The PDK used here is ASAP7 with modified .lib files: the timing, capacitance and power values were changed, while the .lef, .gds and wire RC files are unchanged. All results below are for the modified .lib, and differ from what the original PDK gives.

===== src/rtl/mem_port_arbiter.sv =====
// mem_port_arbiter
// Shares the single cache-line memory port of the AXI bridge among the
// icache (read only), dcache (read/write) and uncache (read/write) units.
// Independent read and write FSMs each keep one transaction outstanding and
// remember the owner so that returns and grants are routed correctly.
//
// Build option: define ARB_RAW_CHECK_EN to hold back icache/dcache reads that
// hit the 32-byte line of the write currently in flight. Without it, reads
// are eligible regardless of write activity.
//
// Read FSM states
//   RIDLE | no read outstanding, arbitrating
//   RREQ  | m_rd_req driven, waiting for m_rd_rdy
//   RRESP | routing return beats to the owner until m_ret_last
// Write FSM states
//   WIDLE | no write outstanding, arbitrating
//   WREQ  | m_wr_req driven, waiting for m_wr_rdy
//   WRESP | waiting for m_wr_done
module mem_port_arbiter #(
    parameter int LINE_W     = 256,
    parameter int STARVE_MAX = 4
) (
    input  logic              aclk,
    input  logic              aresetn,

    input  logic              i_rd_req,
    input  logic [2:0]        i_rd_type,
    input  logic [31:0]       i_rd_addr,
    output logic              i_rd_rdy,
    output logic              i_ret_valid,
    output logic              i_ret_last,

    input  logic              d_rd_req,
    input  logic [2:0]        d_rd_type,
    input  logic [31:0]       d_rd_addr,
    output logic              d_rd_rdy,
    output logic              d_ret_valid,
    output logic              d_ret_last,

    input  logic              u_rd_req,
    input  logic [2:0]        u_rd_type,
    input  logic [31:0]       u_rd_addr,
    output logic              u_rd_rdy,
    output logic              u_ret_valid,
    output logic              u_ret_last,

    output logic [31:0]       ret_data,

    input  logic              d_wr_req,
    input  logic [2:0]        d_wr_type,
    input  logic [31:0]       d_wr_addr,
    input  logic [3:0]        d_wr_wstrb,
    input  logic [LINE_W-1:0] d_wr_data,
    output logic              d_wr_rdy,

    input  logic              u_wr_req,
    input  logic [2:0]        u_wr_type,
    input  logic [31:0]       u_wr_addr,
    input  logic [3:0]        u_wr_wstrb,
    input  logic [LINE_W-1:0] u_wr_data,
    output logic              u_wr_rdy,

    output logic              m_rd_req,
    output logic [2:0]        m_rd_type,
    output logic [31:0]       m_rd_addr,
    input  logic              m_rd_rdy,
    input  logic              m_ret_valid,
    input  logic              m_ret_last,
    input  logic [31:0]       m_ret_data,

    output logic              m_wr_req,
    output logic [2:0]        m_wr_type,
    output logic [31:0]       m_wr_addr,
    output logic [3:0]        m_wr_wstrb,
    output logic [LINE_W-1:0] m_wr_data,
    input  logic              m_wr_rdy,
    input  logic              m_wr_done
);

    localparam int SW = $clog2(STARVE_MAX + 1);
    localparam logic [SW-1:0] STARVE_LIM = SW'(STARVE_MAX);

    typedef enum logic [1:0] {RIDLE, RREQ, RRESP} rd_state_t;
    typedef enum logic [1:0] {WIDLE, WREQ, WRESP} wr_state_t;
    typedef enum logic [1:0] {OWN_I, OWN_D, OWN_U} rd_owner_t;
    typedef enum logic       {WOWN_D, WOWN_U}      wr_owner_t;

    rd_state_t   rd_state;
    rd_owner_t   rd_owner;
    wr_state_t   wr_state;
    wr_owner_t   wr_owner;
    logic [SW-1:0] starve_cnt;

    logic        wr_busy;
    logic        u_blocked;
    logic        i_hazard;
    logic        d_hazard;
    logic        i_ok;
    logic        d_ok;
    logic        u_ok;
    logic        rgnt_i;
    logic        rgnt_d;
    logic        rgnt_u;
    logic        wgnt_d;
    logic        wgnt_u;
    logic [2:0]  rsel_type;
    logic [31:0] rsel_addr;
    logic [2:0]  wsel_type;
    logic [31:0] wsel_addr;
    logic [3:0]  wsel_wstrb;
    logic [LINE_W-1:0] wsel_data;
    logic        in_resp;

    // Only the low word of an uncache write carries data.
    logic        unused_u_wr_hi;
    assign unused_u_wr_hi = ^u_wr_data[LINE_W-1:32];

    // Read eligibility and grant: u > d > i, icache forced once starved.
    // Grants are suppressed while reset is asserted so every rdy reads 0.
    always_comb begin
        wr_busy   = (wr_state != WIDLE);
        u_blocked = wr_busy && (wr_owner == WOWN_U);
        i_hazard  = 1'b0;
        d_hazard  = 1'b0;
`ifdef ARB_RAW_CHECK_EN
        i_hazard  = wr_busy && (i_rd_addr[31:5] == m_wr_addr[31:5]);
        d_hazard  = wr_busy && (d_rd_addr[31:5] == m_wr_addr[31:5]);
`endif
        i_ok = i_rd_req && !i_hazard;
        d_ok = d_rd_req && !d_hazard;
        u_ok = u_rd_req && !u_blocked;

        rgnt_i = 1'b0;
        rgnt_d = 1'b0;
        rgnt_u = 1'b0;
        if (aresetn && (rd_state == RIDLE)) begin
            if (i_ok && (starve_cnt == STARVE_LIM)) begin
                rgnt_i = 1'b1;
            end else if (u_ok) begin
                rgnt_u = 1'b1;
            end else if (d_ok) begin
                rgnt_d = 1'b1;
            end else if (i_ok) begin
                rgnt_i = 1'b1;
            end
        end
    end

    // Write grant: uncache over dcache, one write in flight.
    always_comb begin
        wgnt_u = aresetn && (wr_state == WIDLE) && u_wr_req;
        wgnt_d = aresetn && (wr_state == WIDLE) && d_wr_req && !u_wr_req;
    end

    assign i_rd_rdy = rgnt_i;
    assign d_rd_rdy = rgnt_d;
    assign u_rd_rdy = rgnt_u;
    assign d_wr_rdy = wgnt_d;
    assign u_wr_rdy = wgnt_u;

    // Select the request fields of the read winner.
    always_comb begin
        rsel_type = i_rd_type;
        rsel_addr = i_rd_addr;
        if (rgnt_u) begin
            rsel_type = u_rd_type;
            rsel_addr = u_rd_addr;
        end else if (rgnt_d) begin
            rsel_type = d_rd_type;
            rsel_addr = d_rd_addr;
        end
    end

    // Select the request fields of the write winner; uncache data is zero-extended.
    always_comb begin
        wsel_type  = d_wr_type;
        wsel_addr  = d_wr_addr;
        wsel_wstrb = d_wr_wstrb;
        wsel_data  = d_wr_data;
        if (wgnt_u) begin
            wsel_type  = u_wr_type;
            wsel_addr  = u_wr_addr;
            wsel_wstrb = u_wr_wstrb;
            wsel_data  = {{(LINE_W-32){1'b0}}, u_wr_data[31:0]};
        end
    end

    // Read FSM: capture the winner, present it to the bridge, track the response.
    always_ff @(posedge aclk or negedge aresetn) begin
        if (!aresetn) begin
            rd_state  <= RIDLE;
            rd_owner  <= OWN_I;
            m_rd_req  <= 1'b0;
            m_rd_type <= '0;
            m_rd_addr <= '0;
        end else begin
            case (rd_state)
                RIDLE: begin
                    if (rgnt_i || rgnt_d || rgnt_u) begin
                        rd_state  <= RREQ;
                        m_rd_req  <= 1'b1;
                        m_rd_type <= rsel_type;
                        m_rd_addr <= rsel_addr;
                        if (rgnt_u) begin
                            rd_owner <= OWN_U;
                        end else if (rgnt_d) begin
                            rd_owner <= OWN_D;
                        end else begin
                            rd_owner <= OWN_I;
                        end
                    end
                end
                RREQ: begin
                    if (m_rd_rdy) begin
                        m_rd_req <= 1'b0;
                        rd_state <= RRESP;
                    end
                end
                RRESP: begin
                    if (m_ret_valid && m_ret_last) begin
                        rd_state <= RIDLE;
                    end
                end
                default: begin
                    rd_state <= RIDLE;
                    m_rd_req <= 1'b0;
                end
            endcase
        end
    end

    // Starvation counter: data-side read grants seen while icache keeps waiting.
    always_ff @(posedge aclk or negedge aresetn) begin
        if (!aresetn) begin
            starve_cnt <= '0;
        end else if (!i_rd_req || rgnt_i) begin
            starve_cnt <= '0;
        end else if ((rgnt_d || rgnt_u) && (starve_cnt != STARVE_LIM)) begin
            starve_cnt <= starve_cnt + SW'(1);
        end
    end

    // Return routing: only the owner sees the bridge beats while in RRESP.
    always_comb begin
        in_resp     = (rd_state == RRESP);
        i_ret_valid = in_resp && (rd_owner == OWN_I) && m_ret_valid;
        d_ret_valid = in_resp && (rd_owner == OWN_D) && m_ret_valid;
        u_ret_valid = in_resp && (rd_owner == OWN_U) && m_ret_valid;
        i_ret_last  = i_ret_valid && m_ret_last;
        d_ret_last  = d_ret_valid && m_ret_last;
        u_ret_last  = u_ret_valid && m_ret_last;
        ret_data    = in_resp ? m_ret_data : 32'h0;
    end

    // Write FSM: capture the winner, hold the request, wait for the B response.
    always_ff @(posedge aclk or negedge aresetn) begin
        if (!aresetn) begin
            wr_state   <= WIDLE;
            wr_owner   <= WOWN_D;
            m_wr_req   <= 1'b0;
            m_wr_type  <= '0;
            m_wr_addr  <= '0;
            m_wr_wstrb <= '0;
            m_wr_data  <= '0;
        end else begin
            case (wr_state)
                WIDLE: begin
                    if (wgnt_u || wgnt_d) begin
                        wr_state   <= WREQ;
                        wr_owner   <= wgnt_u ? WOWN_U : WOWN_D;
                        m_wr_req   <= 1'b1;
                        m_wr_type  <= wsel_type;
                        m_wr_addr  <= wsel_addr;
                        m_wr_wstrb <= wsel_wstrb;
                        m_wr_data  <= wsel_data;
                    end
                end
                WREQ: begin
                    if (m_wr_rdy) begin
                        m_wr_req <= 1'b0;
                        wr_state <= WRESP;
                    end
                end
                WRESP: begin
                    if (m_wr_done) begin
                        wr_state <= WIDLE;
                    end
                end
                default: begin
                    wr_state <= WIDLE;
                    m_wr_req <= 1'b0;
                end
            endcase
        end
    end

endmodule


===== config.mk =====
export PLATFORM = asap7
export DESIGN_NAME = mem_port_arbiter
export DESIGN_NICKNAME = d
export VERILOG_FILES = /design/src/rtl/mem_port_arbiter.sv
export SDC_FILE = /design/constraint.sdc
export NUM_CORES = 1
export LEC_CHECK = 0
export BUFFER_PORTS_ARGS = -buffer_cell BUFx3_ASAP7_75t_R
export CAP_MARGIN = 40
export CORE_AREA = 2 2 36.1 36.3
export CORNER = TC
export CTS_BUF_LIST = BUFx8_ASAP7_75t_R
export CTS_CLUSTER_SIZE = 8
export DETAILED_ROUTE_END_ITERATION = 8
export DIE_AREA = 0 0 38.1 38.3
export MAX_ROUTING_LAYER = M5
export PLACE_DENSITY = 0.46
export SLEW_MARGIN = 5
export SYNTH_ARGS = -nofsm -noshare
export SYNTH_HDL_FRONTEND = slang
export SYNTH_SLANG_ARGS = --single-unit
export TC_NLDM_LIB_FILES = /design/modified/asap7sc7p5t_AO_RVT_TT_nldm_211120.lib /design/modified/asap7sc7p5t_INVBUF_RVT_TT_nldm_220122.lib /design/modified/asap7sc7p5t_OA_RVT_TT_nldm_211120.lib /design/modified/asap7sc7p5t_SIMPLE_RVT_TT_nldm_211120.lib /design/modified/asap7sc7p5t_SEQ_RVT_TT_nldm_220123.lib

===== constraint.sdc =====
# times in ps, capacitances in fF
create_clock -name aclk -period 230 [get_ports aclk]
set_clock_uncertainty 15 [all_clocks]
set_input_delay 46 -clock aclk [delete_from_list [all_inputs] [get_ports aclk]]
set_output_delay 46 -clock aclk [all_outputs]
set_load 1 [all_outputs]

===== asap7_excerpts/config.mk =====
# Some lines of asap7/config.mk
# The design's config.mk overrides what is set with ?=.
export DONT_USE_CELLS          = *x1p*_ASAP7* *xp*_ASAP7*
export DONT_USE_CELLS          += SDF* ICG*
export IO_PLACER_H             ?= M4
export IO_PLACER_V             ?= M5
export MIN_ROUTING_LAYER       ?= M2
export MIN_CLK_ROUTING_LAYER   ?= M4
export MAX_ROUTING_LAYER       ?= M7

===== asap7_excerpts/tech.lef =====
# Some lines of asap7/lef/asap7_tech_1x_201209.lef
LAYER M1
  TYPE ROUTING ;
  DIRECTION VERTICAL ;
  PITCH 0.036 ;
  WIDTH 0.018 ;
END M1
LAYER M2
  TYPE ROUTING ;
  DIRECTION HORIZONTAL ;
  WIDTH 0.018 ;
  PITCH 0.045 0.036 ;
END M2
LAYER M3
  TYPE ROUTING ;
  DIRECTION VERTICAL ;
  PITCH 0.036 ;
  WIDTH 0.018 ;
END M3
LAYER M4
  TYPE ROUTING ;
  DIRECTION HORIZONTAL ;
  PITCH 0.048 ;
  WIDTH 0.024 ;
END M4
LAYER M5
  TYPE ROUTING ;
  DIRECTION VERTICAL ;
  PITCH 0.048 ;
  WIDTH 0.024 ;
END M5
LAYER M6
  TYPE ROUTING ;
  DIRECTION HORIZONTAL ;
  PITCH 0.064 ;
  WIDTH 0.032 ;
END M6
LAYER M7
  TYPE ROUTING ;
  DIRECTION VERTICAL ;
  PITCH 0.064 ;
  WIDTH 0.032 ;
  TYPE ROUTING ;
  DIRECTION VERTICAL ;
END M7
# Some lines of asap7/lef/asap7sc7p5t_28_R_1x_220121a.lef
SITE asap7sc7p5t
  CLASS CORE ;
  SIZE 0.054 BY 0.270 ;
END asap7sc7p5t

===== asap7_excerpts/setRC.tcl =====
# Some lines of asap7/setRC.tcl
# Resistance in kohm and capacitance in fF, per um of wire. Final timing uses extracted values instead.
set_layer_rc -layer M2 -resistance 4.62311E-02 -capacitance 1.84542E-01
set_layer_rc -layer M3 -resistance 3.63251E-02 -capacitance 1.53955E-01
set_layer_rc -layer M4 -resistance 2.03083E-02 -capacitance 1.89434E-01
set_layer_rc -layer M5 -resistance 1.93005E-02 -capacitance 1.71593E-01
set_layer_rc -layer M6 -resistance 1.18619E-02 -capacitance 1.76146E-01
set_layer_rc -layer M7 -resistance 1.25311E-02 -capacitance 1.47030E-01
set_wire_rc -signal -resistance 3.23151E-02 -capacitance 1.73323E-01
set_wire_rc -clock -resistance 5.13971E-02 -capacitance 1.44549E-01

===== asap7_excerpts/modified/cells.lib =====
/* modified .lib: these are not the original PDK's values */
/* Excerpt of the modified library that the flow read. Cells: for some kinds of gate, the type with
   the most instances after synthesis of run 1. It also covers part of the worst setup path after
   synthesis of run 1. Delay tables are given for some arcs of that path, cut to the rows and
   columns near its slews and loads. Further tables are examples, with their first few index points
   only. All files have the units and conditions of the first. Everything else is left out. */
/* /design/modified/asap7sc7p5t_AO_RVT_TT_nldm_211120.lib (modified) */
library (asap7sc7p5t_AO_RVT_TT_nldm_211120) {
  delay_model : table_lookup;
  capacitive_load_unit (1,ff);
  leakage_power_unit : "1pW";
  time_unit : "1ps";
  voltage_unit : "1V";
  nom_voltage : 0.7;
  lu_table_template (delay_template_7x7_x1) {
    variable_1 : input_net_transition;
    variable_2 : total_output_net_capacitance;
  }
  cell (AO21x1_ASAP7_75t_R) {
    area : 0.08748;
    leakage_power () {
      value : 105.56;
    }
    pin (Y) {
      direction : output;
      function : "(A1 * A2) + (B)";
      timing () {
        related_pin : "A1";
        timing_sense : positive_unate;
        timing_type : combinational;
        cell_rise (delay_template_7x7_x1) {
          index_1 ("5, 10");
          index_2 ("0.72, 1.44");
          values ( \
            "8.41425, 10.0657", \
            "8.97335, 10.6241" \
          );
        }
      }
    }
    pin (A1) {
      direction : input;
      capacitance : 0.639429;
    }
    pin (A2) {
      direction : input;
      capacitance : 0.655523;
    }
    pin (B) {
      direction : input;
      capacitance : 0.656348;
    }
  }
}
/* /design/modified/asap7sc7p5t_INVBUF_RVT_TT_nldm_220122.lib (modified) */
library (asap7sc7p5t_INVBUF_RVT_TT_nldm_211120) {
  lu_table_template (delay_template_7x7_x1) {
    variable_1 : input_net_transition;
    variable_2 : total_output_net_capacitance;
  }
  power_lut_template (power_template_7x7_x1) {
    variable_1 : input_transition_time;
    variable_2 : total_output_net_capacitance;
  }
  cell (BUFx2_ASAP7_75t_R) {
    area : 0.0729;
    leakage_power () {
      value : 65.4845;
    }
    pin (Y) {
      direction : output;
      function : "A";
      internal_power () {
        related_pin : "A";
        rise_power (power_template_7x7_x1) {
          index_1 ("5, 10");
          index_2 ("1.44, 2.88, 5.76");
          values ( \
            "0.173793, 0.182104, 0.189609", \
            "0.170148, 0.177769, 0.186268" \
          );
        }
      }
    }
    pin (A) {
      direction : input;
      capacitance : 0.641135;
    }
  }
  cell (BUFx3_ASAP7_75t_R) {
    area : 0.08748;
    pin (Y) {
      direction : output;
      function : "A";
      timing () {
        related_pin : "A";
        timing_sense : positive_unate;
        timing_type : combinational;
        cell_fall (delay_template_7x7_x1) {
          index_1 ("5, 10");
          index_2 ("5.76, 11.52");
          values ( \
            "14.254, 18.4435", \
            "15.3239, 19.5276" \
          );
        }
      }
    }
    pin (A) {
      direction : input;
      capacitance : 0.755508;
    }
  }
  cell (INVx1_ASAP7_75t_R) {
    area : 0.04374;
    leakage_power () {
      value : 44.5082;
    }
    pin (Y) {
      direction : output;
      function : "!A";
      timing () {
        related_pin : "A";
        timing_sense : negative_unate;
        timing_type : combinational;
        cell_fall (delay_template_7x7_x1) {
          index_1 ("10, 20");
          index_2 ("0.72, 1.44, 2.88");
          values ( \
            "6.17042, 8.12768, 11.8694", \
            "8.08488, 10.6994, 14.7214" \
          );
        }
      }
    }
    pin (A) {
      direction : input;
      capacitance : 0.576533;
    }
  }
}
/* /design/modified/asap7sc7p5t_OA_RVT_TT_nldm_211120.lib (modified) */
library (asap7sc7p5t_OA_RVT_TT_nldm_211120) {
  lu_table_template (delay_template_7x7_x1) {
    variable_1 : input_net_transition;
    variable_2 : total_output_net_capacitance;
  }
  power_lut_template (power_template_7x7_x1) {
    variable_1 : input_transition_time;
    variable_2 : total_output_net_capacitance;
  }
  cell (OA211x2_ASAP7_75t_R) {
    area : 0.11664;
    leakage_power () {
      value : 71.3007;
    }
    pin (Y) {
      direction : output;
      function : "(A1 * B * C) + (A2 * B * C)";
      timing () {
        related_pin : "A1";
        timing_sense : positive_unate;
        timing_type : combinational;
        cell_rise (delay_template_7x7_x1) {
          index_1 ("5, 10");
          index_2 ("1.44, 2.88");
          values ( \
            "23.4443, 27.1753", \
            "24.7, 28.4357" \
          );
        }
      }
      internal_power () {
        related_pin : "C";
        when : "(!A1 * A2 * B)";
        rise_power (power_template_7x7_x1) {
          index_1 ("5, 10");
          index_2 ("1.44, 2.88");
          values ( \
            "0.239011, 0.246862", \
            "0.236507, 0.244535" \
          );
        }
      }
    }
    pin (A1) {
      direction : input;
      capacitance : 0.468568;
    }
    pin (A2) {
      direction : input;
      capacitance : 0.496232;
    }
    pin (B) {
      direction : input;
      capacitance : 0.37806;
    }
    pin (C) {
      direction : input;
      capacitance : 0.388276;
    }
  }
}
/* /design/modified/asap7sc7p5t_SIMPLE_RVT_TT_nldm_211120.lib (modified) */
library (asap7sc7p5t_SIMPLE_RVT_TT_nldm_211120) {
  lu_table_template (delay_template_7x7_x1) {
    variable_1 : input_net_transition;
    variable_2 : total_output_net_capacitance;
  }
  cell (AND2x2_ASAP7_75t_R) {
    area : 0.08748;
    leakage_power () {
      value : 67.4037;
    }
    pin (Y) {
      direction : output;
      function : "(A * B)";
    }
    pin (A) {
      direction : input;
      capacitance : 0.555825;
    }
    pin (B) {
      direction : input;
      capacitance : 0.60527;
    }
  }
  cell (AND3x1_ASAP7_75t_R) {
    area : 0.08748;
    pin (Y) {
      direction : output;
      function : "(A * B * C)";
      timing () {
        related_pin : "C";
        timing_sense : positive_unate;
        timing_type : combinational;
        cell_fall (delay_template_7x7_x1) {
          index_1 ("5, 10");
          index_2 ("0.72, 1.44, 2.88");
          values ( \
            "11.1118, 13.0836, 16.6704", \
            "12.4537, 14.4184, 18.0156" \
          );
        }
      }
    }
    pin (A) {
      direction : input;
      capacitance : 0.678218;
    }
    pin (B) {
      direction : input;
      capacitance : 0.635967;
    }
    pin (C) {
      direction : input;
      capacitance : 0.635133;
    }
  }
  cell (NAND2x1_ASAP7_75t_R) {
    area : 0.08748;
    leakage_power () {
      value : 54.7413;
    }
    pin (Y) {
      direction : output;
      function : "(!A) + (!B)";
      timing () {
        related_pin : "B";
        timing_sense : negative_unate;
        timing_type : combinational;
        cell_rise (delay_template_7x7_x1) {
          index_1 ("5, 10, 20");
          index_2 ("2.88, 5.76, 11.52, 23.04");
          values ( \
            "15.4362, 25.6543, 45.9221, 86.3587", \
            "16.9476, 27.2271, 47.5186, 87.9359", \
            "20.1598, 30.3939, 50.8073, 91.1974" \
          );
        }
      }
    }
    pin (A) {
      direction : input;
      capacitance : 1.20802;
    }
    pin (B) {
      direction : input;
      capacitance : 1.2082;
    }
  }
  cell (NOR2x1_ASAP7_75t_R) {
    area : 0.08748;
    leakage_power () {
      value : 65.6502;
    }
    pin (Y) {
      direction : output;
      function : "(!A * !B)";
      timing () {
        related_pin : "A";
        timing_sense : negative_unate;
        timing_type : combinational;
        cell_rise (delay_template_7x7_x1) {
          index_1 ("5, 10, 20");
          index_2 ("0.72, 1.44, 2.88");
          values ( \
            "5.12787, 6.67802, 9.73183", \
            "5.95863, 7.52101, 10.5907", \
            "7.27763, 9.01616, 12.1023" \
          );
        }
      }
    }
    pin (A) {
      direction : input;
      capacitance : 1.0314;
    }
    pin (B) {
      direction : input;
      capacitance : 1.0477;
    }
  }
  cell (OR3x1_ASAP7_75t_R) {
    area : 0.08748;
    leakage_power () {
      value : 46.4297;
    }
    pin (Y) {
      direction : output;
      function : "(A) + (B) + (C)";
      timing () {
        related_pin : "A";
        timing_sense : positive_unate;
        timing_type : combinational;
        cell_rise (delay_template_7x7_x1) {
          index_1 ("5, 10");
          index_2 ("0.72, 1.44");
          values ( \
            "11.309, 13.9102", \
            "12.7333, 15.3297" \
          );
        }
      }
    }
    pin (A) {
      direction : input;
      capacitance : 0.585594;
    }
    pin (B) {
      direction : input;
      capacitance : 0.547531;
    }
    pin (C) {
      direction : input;
      capacitance : 0.547815;
    }
  }
  cell (TIEHIx1_ASAP7_75t_R) {
    area : 0.04374;
    leakage_power () {
      value : 0.701466;
    }
    pin (H) {
      direction : output;
      function : "1";
    }
  }
  cell (XNOR2x2_ASAP7_75t_R) {
    area : 0.16038;
    leakage_power () {
      value : 175.037;
    }
    pin (Y) {
      direction : output;
      function : "(A * B) + (!A * !B)";
      timing () {
        related_pin : "A";
        timing_sense : positive_unate;
        timing_type : combinational;
        when : "B";
        cell_rise (delay_template_7x7_x1) {
          index_1 ("5, 10, 20");
          index_2 ("1.44, 2.88");
          values ( \
            "21.2269, 24.8092", \
            "22.3461, 25.928", \
            "24.5253, 28.0953" \
          );
        }
      }
    }
    pin (A) {
      direction : input;
      capacitance : 1.03101;
    }
    pin (B) {
      direction : input;
      capacitance : 0.996769;
    }
  }
}
/* /design/modified/asap7sc7p5t_SEQ_RVT_TT_nldm_220123.lib (modified) */
library (asap7sc7p5t_SEQ_RVT_TT_nldm_220123) {
  lu_table_template (delay_template_7x7) {
    variable_1 : input_net_transition;
    variable_2 : total_output_net_capacitance;
  }
  power_lut_template (passive_power_template_7x1) {
    variable_1 : input_transition_time;
  }
  cell (DFFASRHQNx1_ASAP7_75t_R) {
    area : 0.37908;
    leakage_power () {
      value : 199.103;
    }
    pin (QN) {
      direction : output;
      function : "IQN";
      timing () {
        related_pin : "CLK";
        timing_sense : non_unate;
        timing_type : rising_edge;
        cell_rise (delay_template_7x7) {
          index_1 ("5, 10, 20");
          index_2 ("0.72, 1.44");
          values ( \
            "27.6944, 30.4952", \
            "28.6258, 31.4256", \
            "30.4377, 33.2469" \
          );
        }
      }
    }
    pin (CLK) {
      direction : input;
      capacitance : 0.532334;
      internal_power () {
        when : "(!D * !RESETN * !SETN * !QN)";
        rise_power (passive_power_template_7x1) {
          index_1 ("5, 10");
          values ( \
            "0.392511, 0.388239" \
          );
        }
      }
    }
    pin (D) {
      direction : input;
      capacitance : 0.645931;
    }
    pin (RESETN) {
      direction : input;
      capacitance : 0.850758;
    }
    pin (SETN) {
      direction : input;
      capacitance : 1.24137;
    }
    ff (IQN,IQNN) {
      clear : "!SETN";
      clocked_on : "CLK";
      next_state : "!D";
      preset : "!RESETN";
    }
  }
}

The following results are with the modified .lib, not the original.
Word level (Yosys, flattened, before mapping):

Cells that the tools add are included.

* eq/ne operators: 14
* add/subtract/negate cells: 1
* reductions and logical operators: 38
* mux-type cells: 40
* bitwise gates (word level): 2

Operators with widths (count)
* $mux 256: 1
* $mux 32: 4
* $logic_and 1x1->1: 19
* $mux 1: 18
* $mux 3: 5
* $mux 2: 7
* $pmux 2 s3: 2
* $reduce_and 3->1: 4
* $eq 2x1->1 const B: 3
* $eq 2x2->1 const B: 3
* $logic_not 2->1: 3
* $ne 2x1->1 const B: 3
* $ne 2x2->1 const B: 3
* $pmux 1 s3: 2
* $logic_or 1x1->1: 5
* $mux 4: 1
* $reduce_and 2->1: 2
* $reduce_bool 2->1: 2
* $add 3x1->3 const B: 1
* $eq 3x3->1 const B: 1
* $logic_not 1->1: 3
* $ne 3x3->1 const B: 1
* $not 1->1: 2

* register bits after elaboration: 342
* output and inout port bits: 375
* bits of input ports: 739

Longest topological paths before layout:

Gate-level depths: netlist of run 1.

* word-level depth: 11
* gate-level depth with buffers: 8

Worst setup path after synthesis of run 1:

Ideal clock, no wire load.

* path kind: input port to output port
* from: in aresetn
* to: out u_wr_rdy
* data arrival time: 168.1 ps
* stages on the path: 7
* slack: 0.9 ps
* cells stage by stage: AND3x1 > BUFx3 > NAND2x1 > BUFx3 > BUFx3 > BUFx2 > INVx1

* longest elaborated chain between the ends: 2

RTL lines
* start: declaration: RTL line 24 `input logic aresetn,`
* $logic_and 1x1->1 (2 in series): RTL line 151 `wgnt_u = aresetn && (wr_state == WIDLE) && u_wr_req;`
* end: declaration: RTL line 61 `output logic u_wr_rdy,`

No other way between the ends.

Worst setup path after layout of run 1:

* from: reg wr_state[0]
* to: out d_rd_rdy

* longest elaborated chain between the ends: 7

RTL lines
* start: declaration: RTL line 90 `wr_state_t wr_state;`
* start signal: assignment: RTL line 258 `wr_state <= WIDLE;`
* start signal: assignment: RTL line 269 `wr_state <= WREQ;`
* start signal: assignment: RTL line 281 `wr_state <= WRESP;`
* $reduce_bool 2->1: RTL line 121 `wr_busy = (wr_state != WIDLE);`
* $logic_and 1x1->1: RTL line 122 `u_blocked = wr_busy && (wr_owner == WOWN_U);`
* $logic_not 1->1: RTL line 131 `u_ok = u_rd_req && !u_blocked;`
* $logic_and 1x1->1: RTL line 131
* $mux 1: RTL line 139 `end else if (u_ok) begin`
* $mux 1: RTL line 137 `if (i_ok && (starve_cnt == STARVE_LIM)) begin`
* $mux 1: RTL line 136 `if (aresetn && (rd_state == RIDLE)) begin`
* end: declaration: RTL line 36 `output logic d_rd_rdy,`

No other way between the ends.

Use of the excerpt's cells after synthesis of run 1:

Cells by type
* INVx1: count 348, area 15.222 um^2
* DFFASRHQNx1: count 342, area 129.645 um^2
* BUFx2: count 300, area 21.870 um^2
* AO21x1: count 190, area 16.621 um^2
* OA211x2: count 149, area 17.379 um^2
* AND2x2: count 79, area 6.911 um^2
* AND3x1: count 37, area 3.237 um^2
* NAND2x1: count 5, area 0.437 um^2
* BUFx3: count 4, area 0.350 um^2
* OR3x1: count 4, area 0.350 um^2
* NOR2x1: count 3, area 0.262 um^2
* XNOR2x2: count 1, area 0.160 um^2
* TIEHIx1: count 1, area 0.044 um^2
* other types (13): count 348, area 42.442 um^2
* total: count 1811, area 254.931 um^2

Worst setup path after synthesis of run 1, arc by arc:

Ideal clock, no wire load.

* path kind: input port to output port
* input arrival: 46.0 ps

Arc by arc
* AND3x1: arc C->Y, edges fall->fall, input transition 0.0 ps, fanout 1, load capacitance 0.76 fF, cell delay 9.9 ps
* BUFx3: arc A->Y, edges fall->fall, input transition 6.4 ps, fanout 7, load capacitance 6.87 fF, cell delay 15.4 ps
* NAND2x1: arc B->Y, edges fall->rise, input transition 12.5 ps, fanout 10, load capacitance 6.53 fF, cell delay 30.7 ps
* BUFx3: arc A->Y, edges rise->rise, input transition 56.8 ps, fanout 10, load capacitance 6.53 fF, cell delay 22.9 ps
* BUFx3: arc A->Y, edges rise->rise, input transition 15.3 ps, fanout 10, load capacitance 5.91 fF, cell delay 16.2 ps
* BUFx2: arc A->Y, edges rise->rise, input transition 13.5 ps, fanout 10, load capacitance 5.61 fF, cell delay 18.4 ps
* INVx1: arc A->Y, edges rise->fall, input transition 17.8 ps, fanout 1, load capacitance 1.00 fF, cell delay 8.6 ps

* data arrival time: 168.1 ps
* required time: 169.0 ps
* slack: 0.9 ps

The following results are with the modified .lib, not the original.
==> impl_metrics.yaml, run 1 <==
routing:
  ant_nets: 0
  drcViolationCount: 0
  m2_length_mm: 4.37
  top_layer: "M5"
  viasPerCell: 6.64
  wl_m3_mm: 4.99
  vias: 26300
  drtPass1Iterations: 5
  m4WireLength_mm: 2.03
  drtIter0Drc: 694
  finalWirelength_mm: 12.2
  drt-wirelength-per-cell_microns: 3.07
outcome:
  violations: "setup timing"
  outcome: "complete, but fails checks"
timing:
  post-route-period-util_pct: 110
  slew_violations: 0
  hold_violations: 0
  timing.fmax_ghz: 3.94
  whs_ps: 6.03
  worstMarginPinSlew_ps: 259
  slew-limit-headroom_pct: 19.0
  finalSetupTns_ps: -1309
  setup_slack_ps: -23.5
  finalCriticalPeriod_ps: 254
  setup_viol: 150
  rsz0062_at_grt: "yes"
grt:
  gr-total-overflow: 0
  grt_start_max_net_pins: 86
  grt.total_usage_pct: 12.4
  grt_pass1_vias: 23500
  grt_pass1_wl_mm: 16.5
final_layout:
  area_growth_pct: 62.4
  nets: 4382
  diodes: 0
  layout.cells.non_filler: 3964
  fin_util_pct: 35.8
  layout.cells.most_common: "BUFx3"
  drive_gt1_share_pct: 59.2
  design_area_sq_um: 414
  layout_common_cells: "BUFx3 (957), BUFx2 (725), INVx1 (347)"
synth:
  synth.avg_cell_area_sq_um: 0.141
  synth-seq-cells: 342
  synthCells: 1811
  syn_area_sq_um: 255
  yosysUniqueCellTypes: 26
  ys_warn_count: 1
  synth_seq_area_share_pct: 50.9
floorplan:
  die-area_sq_um: 1460
  io-pin-count: 1114
  core-area_sq_um: 1160
  num_rows: 126
  fp.dieH_microns: 38.3
  die_w_microns: 38.1
  start_util_pct: 22.0
clock_network:
  clkLatencyLatePin_ps: 59
  cts.htree.levels: 2
  numCtsBuffers: 49
  cts_tree: "built"
  numClockSinks: 342
  cts_buffer_depth: 3
  cts-root-buf: "BUFx8"
  clk_pin_slew_ps: 10
run:
  maxCapViolCount: 0
worst_setup_path:
  required_ps: 169
  crit_path_end_kind: "primary output"
  arrival_ps: 193
  crit_fanout: 2
  critical_path_class: "flip-flop to primary output"
  startpoint_type: "flip-flop"
placed_design:
  gp_congestion: 0.660
  dpl_cell_area_sq_um: 344
  dpl_worst_slack_ps: -5.42
  placed_cells: 3141
  dp_hpwl_mm: 9.08
  io_buffers: 889
power:
  p_leak_nw: 186
  p_per_area_nw_per_um2: 29600
  finalPower_mw: 12.3
  vdd_drop_max_mv: 9.01
hold_path:
  min_path_type: "primary input to flip-flop"
==> cells in the mapped netlist, drive strengths merged <==
library cell  count  area [sq um]
INV             348          15.2
DFFASRHQN       342           130
BUF             308          22.8
AO21            190          16.6
OA211           149          17.4
OA21            112          11.4
AND2             79          6.91
AO32             76          8.86
AO221            72          10.5
AO22             70          9.26
AND3             38          3.44
NAND2             7         0.729
AND4              4         0.408
OAI21             4         0.467
OR3               4         0.350
NOR2              3         0.262
AOI21             1         0.117
OA31              1         0.219
OR4               1         0.102
TIEHI             1        0.0437
XNOR2             1         0.160
==> registers in the layout, indices dropped and copies added, names as in the netlist <==
name / flops
wr_owner: 1
m_rd_addr: 32
m_wr_addr: 32
starve_cnt: 3
rd_owner: 2
m_rd_req: 1
m_rd_type: 3
m_wr_type: 3
m_wr_wstrb: 4
wr_state: 2
rd_state: 2
m_wr_req: 1
m_wr_data: 256
==> final timing paths <==
check,start,end,slack [ps],cells after the start
max,wr_state[0]$_DFFE_PN0P_,d_rd_rdy,-24,6
min,d_wr_data[189],m_wr_data[189]$_DFFE_PN0P_,6,2
max reg2reg,wr_state[1]$_DFFE_PN0P_,m_wr_data[147]$_DFFE_PN0P_,-20,9
min reg2reg,wr_owner$_DFFE_PN0P_,wr_owner$_DFFE_PN0P_,18,1
max in group asynchronous,aresetn,m_wr_data[102]$_DFFE_PN0P_,75,4
min in group asynchronous,aresetn,m_rd_addr[4]$_DFFE_PN0P_,9,3
==> repair_timing <==
item                       CTS  global route
gates resized for setup     35            49
hold buffers               644            81
cloned                       2            14
setup buffers               19            10
hold endpoints to repair   366            80
pin swaps                   19            17
setup endpoints to repair   43           230
==> worst max-delay path, cell delays in order, from the launching register on <==
cell         delay [ps]
DFFASRHQNx1          33
BUFx3                13
AO21x2               14
AND2x4               15
OR4x1                31
INVx1                12
BUFx3                13
==> power by group <==
group,leakage (nW),internal (mW),switching [mW]
Clock,6.24,0.748,0.741
Combinational,140,3.71,2.66
Sequential,39.6,4.17,0.224
Total,186,8.63,3.63
==> per-layer routing <==
| metal | GRT usage (%) | vias to the layer above |
|---|---|---|
| M1 | - | 9344 |
| M3 | 16.2 | 2112 |
| M6 | - | 0 |
| M4 | 7.14 | 532 |
| M5 | 4.05 | 0 |
| M7 | - | - |
| M2 | 20.1 | 14300 |
==> layout make-up <==
| class | instances | area [sq um] |
|---|---|---|
| Multi-Input combinational cell | 812 | 87.5 |
| Tie cell | 342 | 15.0 |
| Clock inverter | 6 | 0.729 |
| Tap cell | 316 | 9.21 |
| Timing Repair Buffer | 1748 | 148 |
| Fill cell | 6025 | 743 |
| Inverter | 348 | 15.3 |
| Clock buffer | 50 | 8.75 |
| Sequential cell | 342 | 130 |
==> cell families (layout without fill, tap and decap cells) <==
logic type | after synthesis | count (layout) | synth area share [%]
AOI/OAI and AO/OA | 675 | 675 | 29.4
buffers and inverters | 656 | 2152 | 14.9
DFF | 342 | 342 | 50.9
and+or+nand+nor | 136 | 136 | 4.79
other | 1 | 342 | 0.0172
xor gates and xnor gates | 1 | 1 | 0.0629
Note: power is estimated with default switching activity, not from simulation.
==> run 2: changes to the inputs <==
CORE_AREA = 2 2 35.9 36.1   (was 2 2 36.1 36.3)
DIE_AREA = 0 0 37.9 38.1   (was 0 0 38.1 38.3)
PLACE_DENSITY = 0.48   (was 0.46)
SLEW_MARGIN = not set   (was 5)
clock period = 210 ps   (was 230 ps; I/O delays follow)
The following results are with the modified .lib, not the original.
==> run 2 against run 1 <==
Effect of this change: the flow still finishes with violations (setup timing); non-clock buffer count increased by 132; critical path type unchanged; utilization increased by 1.8 points; total power increased by 11%; via count increased by 3.3%; flip-flop and latch count unchanged; die area decreased by 1.0%; sequential power increased by 9.6%; first-iteration DRC count increased by 26%; worst hold slack got worse by 1.7 ps.
==> impl_metrics.yaml, run 2 (synthesis results as in run 1) <==
routing:
  drcViolationCount: 0
  finalWirelength_mm: 12.4
  drt-wirelength-per-cell_microns: 3.02
  viasPerCell: 6.64
  ant_nets: 0
  vias: 27200
  drtPass1Iterations: 5
  drtIter0Drc: 877
power:
  vdd_drop_max_mv: 6.58
  p_sw_share_pct: 29.8
  clkPwrFrac_pct: 12.2
  p_leak_nw: 195
  finalPower_mw: 13.6
  internal-power_mw: 9.56
  switching_power_mw: 4.05
  p_seq_share_pct: 35.4
  pwr-share-comb_pct: 52.4
  p_per_area_nw_per_um2: 31800
worst_setup_path:
  path_cells: "AO21x2 -> AND2x4 -> OR4x1 -> INVx1 -> BUFx3"
  cpPeakStageDelay_ps: 37
  critical_path_class: "flip-flop to primary output"
  crit_path_end_kind: "primary output"
  reg2reg_depth: 12
  worst-path-buf-inv: 2
  critPathTopFamily: "simple AND/OR/NAND/NOR gates"
  cp_slowest_cell: "DFFASRHQNx1"
  reg2reg_to: "m_wr_addr[22]$_DFFE_PN0P_"
  required_ps: 153
  reg2reg_slack_ps: -20
  reg2reg_from: "wr_state[1]$_DFFE_PN0P_"
  startpoint_type: "flip-flop"
  crit_fanout: 3
  arrival_ps: 189
floorplan:
  die_w_microns: 37.9
  io-pin-count: 1114
  num_rows: 125
  die-area_sq_um: 1440
  fp.dieH_microns: 38.1
  core-area_sq_um: 1140
  start_util_pct: 22.3
placed_design:
  dp_hpwl_mm: 9.31
  io_buffers: 889
  gp_congestion: 0.706
  dpl_worst_slack_ps: -6.48
timing:
  whs_ps: 4.37
  slew_violations: 0
  worstMarginPinSlew_ps: 188
  slew-limit-headroom_pct: 41.4
  timing.fmax_ghz: 4.07
  setup_slack_ps: -35.9
  finalCriticalPeriod_ps: 246
  hold_violations: 0
  post-route-period-util_pct: 117
  setup_viol: 105
  rsz0062_at_grt: "yes"
clock_network:
  cts_tree: "built"
  numClockSinks: 342
  cts.htree.levels: 2
  cts-root-buf: "BUFx8"
  numCtsBuffers: 49
  clkLatencyLatePin_ps: 60
  clk_pin_slew_ps: 9
  cts_buffer_depth: 3
grt:
  grt_use_m3_pct: 17.0
  grt_pass1_vias: 23600
  grt_busiest_layer: "M2"
  grt.total_usage_pct: 12.5
  grt_pass1_wl_mm: 16.5
  m2_usage_pct: 20.0
  gr-total-overflow: 0
  grt_start_max_net_pins: 71
  m4_usage_pct: 6.45
hold_path:
  hp-start: "d_wr_addr[21]"
  min_delay_path_depth: 4
  whs_endpoint: "m_wr_addr[21]$_DFFE_PN0P_"
  min_path_type: "primary input to flip-flop"
run:
  maxCapViolCount: 0
final_layout:
  diodes: 0
  drive_gt1_share_pct: 60.8
  area_growth_pct: 68.0
  layout.cells.most_common: "BUFx3"
  largest_reg_flops: 256
  fin_util_pct: 37.5
  layout_common_cells: "BUFx3 (986), BUFx2 (813), INVx1 (344)"
  reg_top3: "m_wr_data (256), m_rd_addr (32), m_wr_addr (32)"
  regMostFlops: "m_wr_data"
  nets: 4514
outcome:
  violations: "setup timing"
  outcome: "complete, but fails checks"
## run 2: cell count changes in the layout (fill, tap and decap cells not counted), moves of 2 or more
cell	change
BUFx2	+88
AND2x4	+34
INVx1	-3
AND3x4	+2
BUFx12f	+4
INVx4	-2
BUFx3	+29
BUFx6f	+11
INVx3	+4
BUFx4f	+2
BUFx10	-2
AND2x2	-34
## run 2: worst max path at each step
stage                                  from                         end  slack, ps  depth (start not counted)
floorplan                           aresetn                    u_wr_rdy       -0.1                          7
global placement                    aresetn  m_wr_data[218]$_DFFE_PN0P_         -7                          8
detailed placement                  aresetn   m_wr_addr[24]$_DFFE_PN0P_         -6                          9
CTS                 wr_state[1]$_DFFE_PN0P_                    u_wr_rdy        -42                          6
global route        wr_state[1]$_DFFE_PN0P_                    d_rd_rdy        -46                          5
finish              wr_state[1]$_DFFE_PN0P_                    d_rd_rdy        -36                          5
## run 2: power by group through the flow
| stage | Combinational, mW | Clock, mW | Sequential, mW |
|---|---|---|---|
| floorplan | 4.14 | 0 | 4.83 |
| finish | 7.13 | 1.67 | 4.81 |
| detailed placement | 6.11 | 0 | 4.85 |
| global placement | 6.11 | 0 | 4.84 |
| CTS | 6.83 | 1.69 | 4.81 |
| global route | 7.43 | 1.76 | 4.85 |
## run 2: per-stage QoR
| step | instance area (sq um) | setup TNS [ps] | instances |
|---|---|---|---|
| 6_report | 428 | -1586 | 4093 |
| 5_1_grt | 428 | -2435 | 4093 |
| 4_1_cts | 406 | -1260 | 3877 |
| 3_5_place_dp | 347 | -519 | 3159 |
| 3_3_place_gp | 346 | -528 | 3158 |
| 2_1_floorplan | 270 | -0.113 | 2152 |
## run 2: layout make-up
| cell class | instances | area, sq um |
|---|---|---|
| tie | 342 | 15.0 |
| clock inverter | 5 | 0.962 |
| tap | 313 | 9.13 |
| multi-input combinational | 812 | 89.7 |
| clock buffer | 51 | 8.92 |
| sequential | 342 | 130 |
| timing repair buffer | 1880 | 160 |
| fill | 5683 | 713 |
| inverter | 348 | 15.3 |
## run 2: worst register-to-register path: cells and delay by family, from the launching register on
kind	cells	stage delay (ps)
AO/OA/AOI/OAI	2	27
buffers and inverters	7	89
flip-flops	1	37
AND/OR/NAND/NOR	3	47
## run 2: repair_timing
| action | CTS | global route |
|---|---|---|
| setup buffers | 13 | 28 |
| endpoints found under the hold margin | 406 | 198 |
| pin swaps | 13 | 17 |
| gates resized for setup | 29 | 113 |
| hold buffers | 647 | 210 |
| gates cloned | 2 | 8 |
| endpoints found under the setup margin | 43 | 111 |
## run 2: metal layers
layer  share of wire (%)  routed length, microns  vias to the layer above
M1                     -                       -                     9608
M2                    35                    4270                    14700
M3                    43                    5270                     2363
M4                    16                    1970                      541
M5                   6.9                     850                        0
M6                     0                       0                        0
M7                     0                       0                        -
==> run 3: changes to the inputs <==
ABC_AREA = 1   (was not set)
ABC_CLOCK_PERIOD_IN_PS = 210   (was not set)
CORE_AREA = 2 2 35.6 35.8   (was 2 2 35.9 36.1)
DIE_AREA = 0 0 37.6 37.8   (was 0 0 37.9 38.1)
The following results are with the modified .lib, not the original.
==> run 3 against run 2 <==
Effect of this change: the flow finishes with violations (DRC, setup timing); total power down 12%; global-route usage decreased by 1.2 points; synthesized cell count grew 1.3%; combinational power shrank 22%; critical path type unchanged; highest routed layer unchanged.
==> impl_metrics.yaml, run 3 <==
timing:
  whs_ps: 4.83
  slew_violations: 0
  timing.fmax_ghz: 4.38
  worstMarginPinSlew_ps: 184
  finalCriticalPeriod_ps: 228
  rsz0062_at_grt: "yes"
  slew-limit-headroom_pct: 42.4
  setup_slack_ps: -18.5
  post-route-period-util_pct: 109
  hold_violations: 0
  setup_viol: 101
synth:
  ys_top_cells_by_count: "INVx1 (469), DFFASRHQNx1 (342), AO21x1 (259)"
  synth_xor_area_share_pct: 0
  synth_seq_area_share_pct: 51.5
  synth-seq-cells: 342
  synthAdderAreaFrac_pct: 0
  post-synth-top-area-cell: "DFFASRHQNx1"
  ys_warn_count: 1
  dominantRegCellSynth: "DFFASRHQNx1"
  synth.avg_cell_area_sq_um: 0.137
  synth_area_leaders: "DFFASRHQNx1 (52%), AO21x1 (9.0%), INVx1 (8.2%)"
  synthSimpleGateAreaFrac_pct: 12.8
  yosysMostFrequentCell: "INVx1"
  synth_top_area_share_pct: 51.5
  synth_compound_area_share_pct: 23.0
  async_flop_share_pct: 100
  yosysUniqueCellTypes: 24
  synthCells: 1834
  syn_area_sq_um: 252
  synth_comb_area_leader: "compound AO/OA/AOI/OAI gates"
power:
  finalPower_mw: 11.9
  vdd_drop_max_mv: 7.04
  p_leak_nw: 210
  p_per_area_nw_per_um2: 27000
grt:
  grt.total_usage_pct: 11.4
  gr-total-overflow: 0
  grt_pass1_vias: 23200
  grt_start_max_net_pins: 157
  grt_pass1_wl_mm: 15.0
floorplan:
  die-area_sq_um: 1420
  fp.dieH_microns: 37.8
  start_util_pct: 22.4
  die_w_microns: 37.6
  io-pin-count: 1114
  core-area_sq_um: 1120
  num_rows: 124
routing:
  viasPerCell: 6.04
  drt-wirelength-per-cell_microns: 2.52
  drtIter0Drc: 642
  m2_length_mm: 4.03
  finalWirelength_mm: 11.0
  ant_nets: 0
  m4WireLength_mm: 1.84
  drtPass1Iterations: 6
  vias: 26500
  wl_m3_mm: 4.42
  drcViolationCount: 2
clock_network:
  cts.htree.levels: 2
  cts_tree: "built"
  clkLatencyLatePin_ps: 58
  clk_pin_slew_ps: 9
  numClockSinks: 342
  cts-root-buf: "BUFx8"
  cts_buffer_depth: 3
  numCtsBuffers: 49
placed_design:
  placed_cells: 3354
  io_buffers: 889
  dp_hpwl_mm: 8.54
  gp_congestion: 0.687
  dpl_cell_area_sq_um: 356
worst_setup_path:
  critical_path_class: "flip-flop to primary output"
  reg2reg_slack_ps: -5
  startpoint_type: "flip-flop"
  required_ps: 153
  crit_path_end_kind: "primary output"
  arrival_ps: 171
  crit_fanout: 3
final_layout:
  design_area_sq_um: 441
  drive_gt1_share_pct: 51.2
  reg_top3: "m_wr_data (256), m_rd_addr (32), m_wr_addr (32)"
  diodes: 0
  fillCellCount: 5832
  layout.cells.most_common: "BUFx3"
  layout.cells.non_filler: 4385
  nets: 4806
  layout_common_cells: "BUFx3 (947), BUFx2 (941), INVx1 (467)"
  largest_reg_flops: 256
  area_growth_pct: 75.4
  regMostFlops: "m_wr_data"
outcome:
  outcome: "complete, but fails checks"
  violations: "DRC, setup timing"
run:
  maxCapViolCount: 0
hold_path:
  min_path_type: "primary input to flip-flop"
[run 3: final timing paths]
path	cells past startpoint	endpoint	from
worst max-delay path	7	u_ret_last	rd_state[0]$_DFFE_PN0P_
worst min-delay path	5	m_wr_data[28]$_DFFE_PN0P_	d_wr_data[28]
worst max register to register	11	m_wr_addr[19]$_DFFE_PN0P_	wr_state[1]$_DFFE_PN0P_
worst min register to register	2	m_wr_data[202]$_DFFE_PN0P_	m_wr_data[202]$_DFFE_PN0P_
max in group asynchronous	5	m_wr_data[154]$_DFFE_PN0P_	aresetn
min in group asynchronous	4	m_wr_type[1]$_DFFE_PN0P_	aresetn
[run 3: repair_timing]
item / in CTS / in global routing
hold endpoints to repair: 433 / 128
setup buffers: 13 / 14
cloned: 0 / 5
endpoints found under the setup margin: 43 / 273
hold buffers: 686 / 255
resized for setup: 11 / 52
pin swaps: 10 / 6
[run 3: cell type report]
type | instances | area [sq um] | area share (%)
inverter | 474 | 21.0 | 4.76
clock inverter | 9 | 1.14 | 0.258
clock buffer | 49 | 8.57 | 1.94
sequential | 342 | 130 | 29.4
tap | 311 | 9.07 | 2.06
timing repair buffer | 1973 | 166 | 37.7
tie | 342 | 15.0 | 3.39
multi-input combinational | 885 | 90.5 | 20.5
[run 3: cell families (layout without fill, tap and decap cells)]
kind of cell	Yosys count	count (layout)
and+or+nand+nor	360	360
DFF	342	342
other	1	342
buffers and inverters	606	2505
AOI/OAI and AO/OA	525	525
[run 3: metrics by stage]
step / setup TNS, ps / util [%] / setup WS (ps)
after CTS: -744 / 37.2 / -24.9
after global placement: -0.536 / 31.7 / -0.482
after detailed placement: -3.51 / 31.7 / -1.12
after global routing: -2975 / 39.3 / -29.1
after floorplan: 0 / - / 16.3
final: -614 / 39.3 / -18.5
[run 3: routing by layer]
metal | part of all wire, % | GRT usage (%)
M5 | 6.8 | 3.73
M6 | 0 | -
M7 | 0 | -
M3 | 40 | 14.6
M4 | 17 | 6.88
M2 | 37 | 18.6
[run 3: critical path, stage by stage, from the launching register on]
cell         delay, ps
DFFASRHQNx1         34
INVx2               11
NOR2x2               8
INVx2                7
NOR2x1               7
AND3x1              20
AND2x2              15
BUFx3               10
[run 3: power breakdown]
part	switching (mW)	total, mW	internal [mW]
Clock	0.801	1.61	0.808
Sequential	0.284	4.72	4.44
Combinational	2.75	5.58	2.82
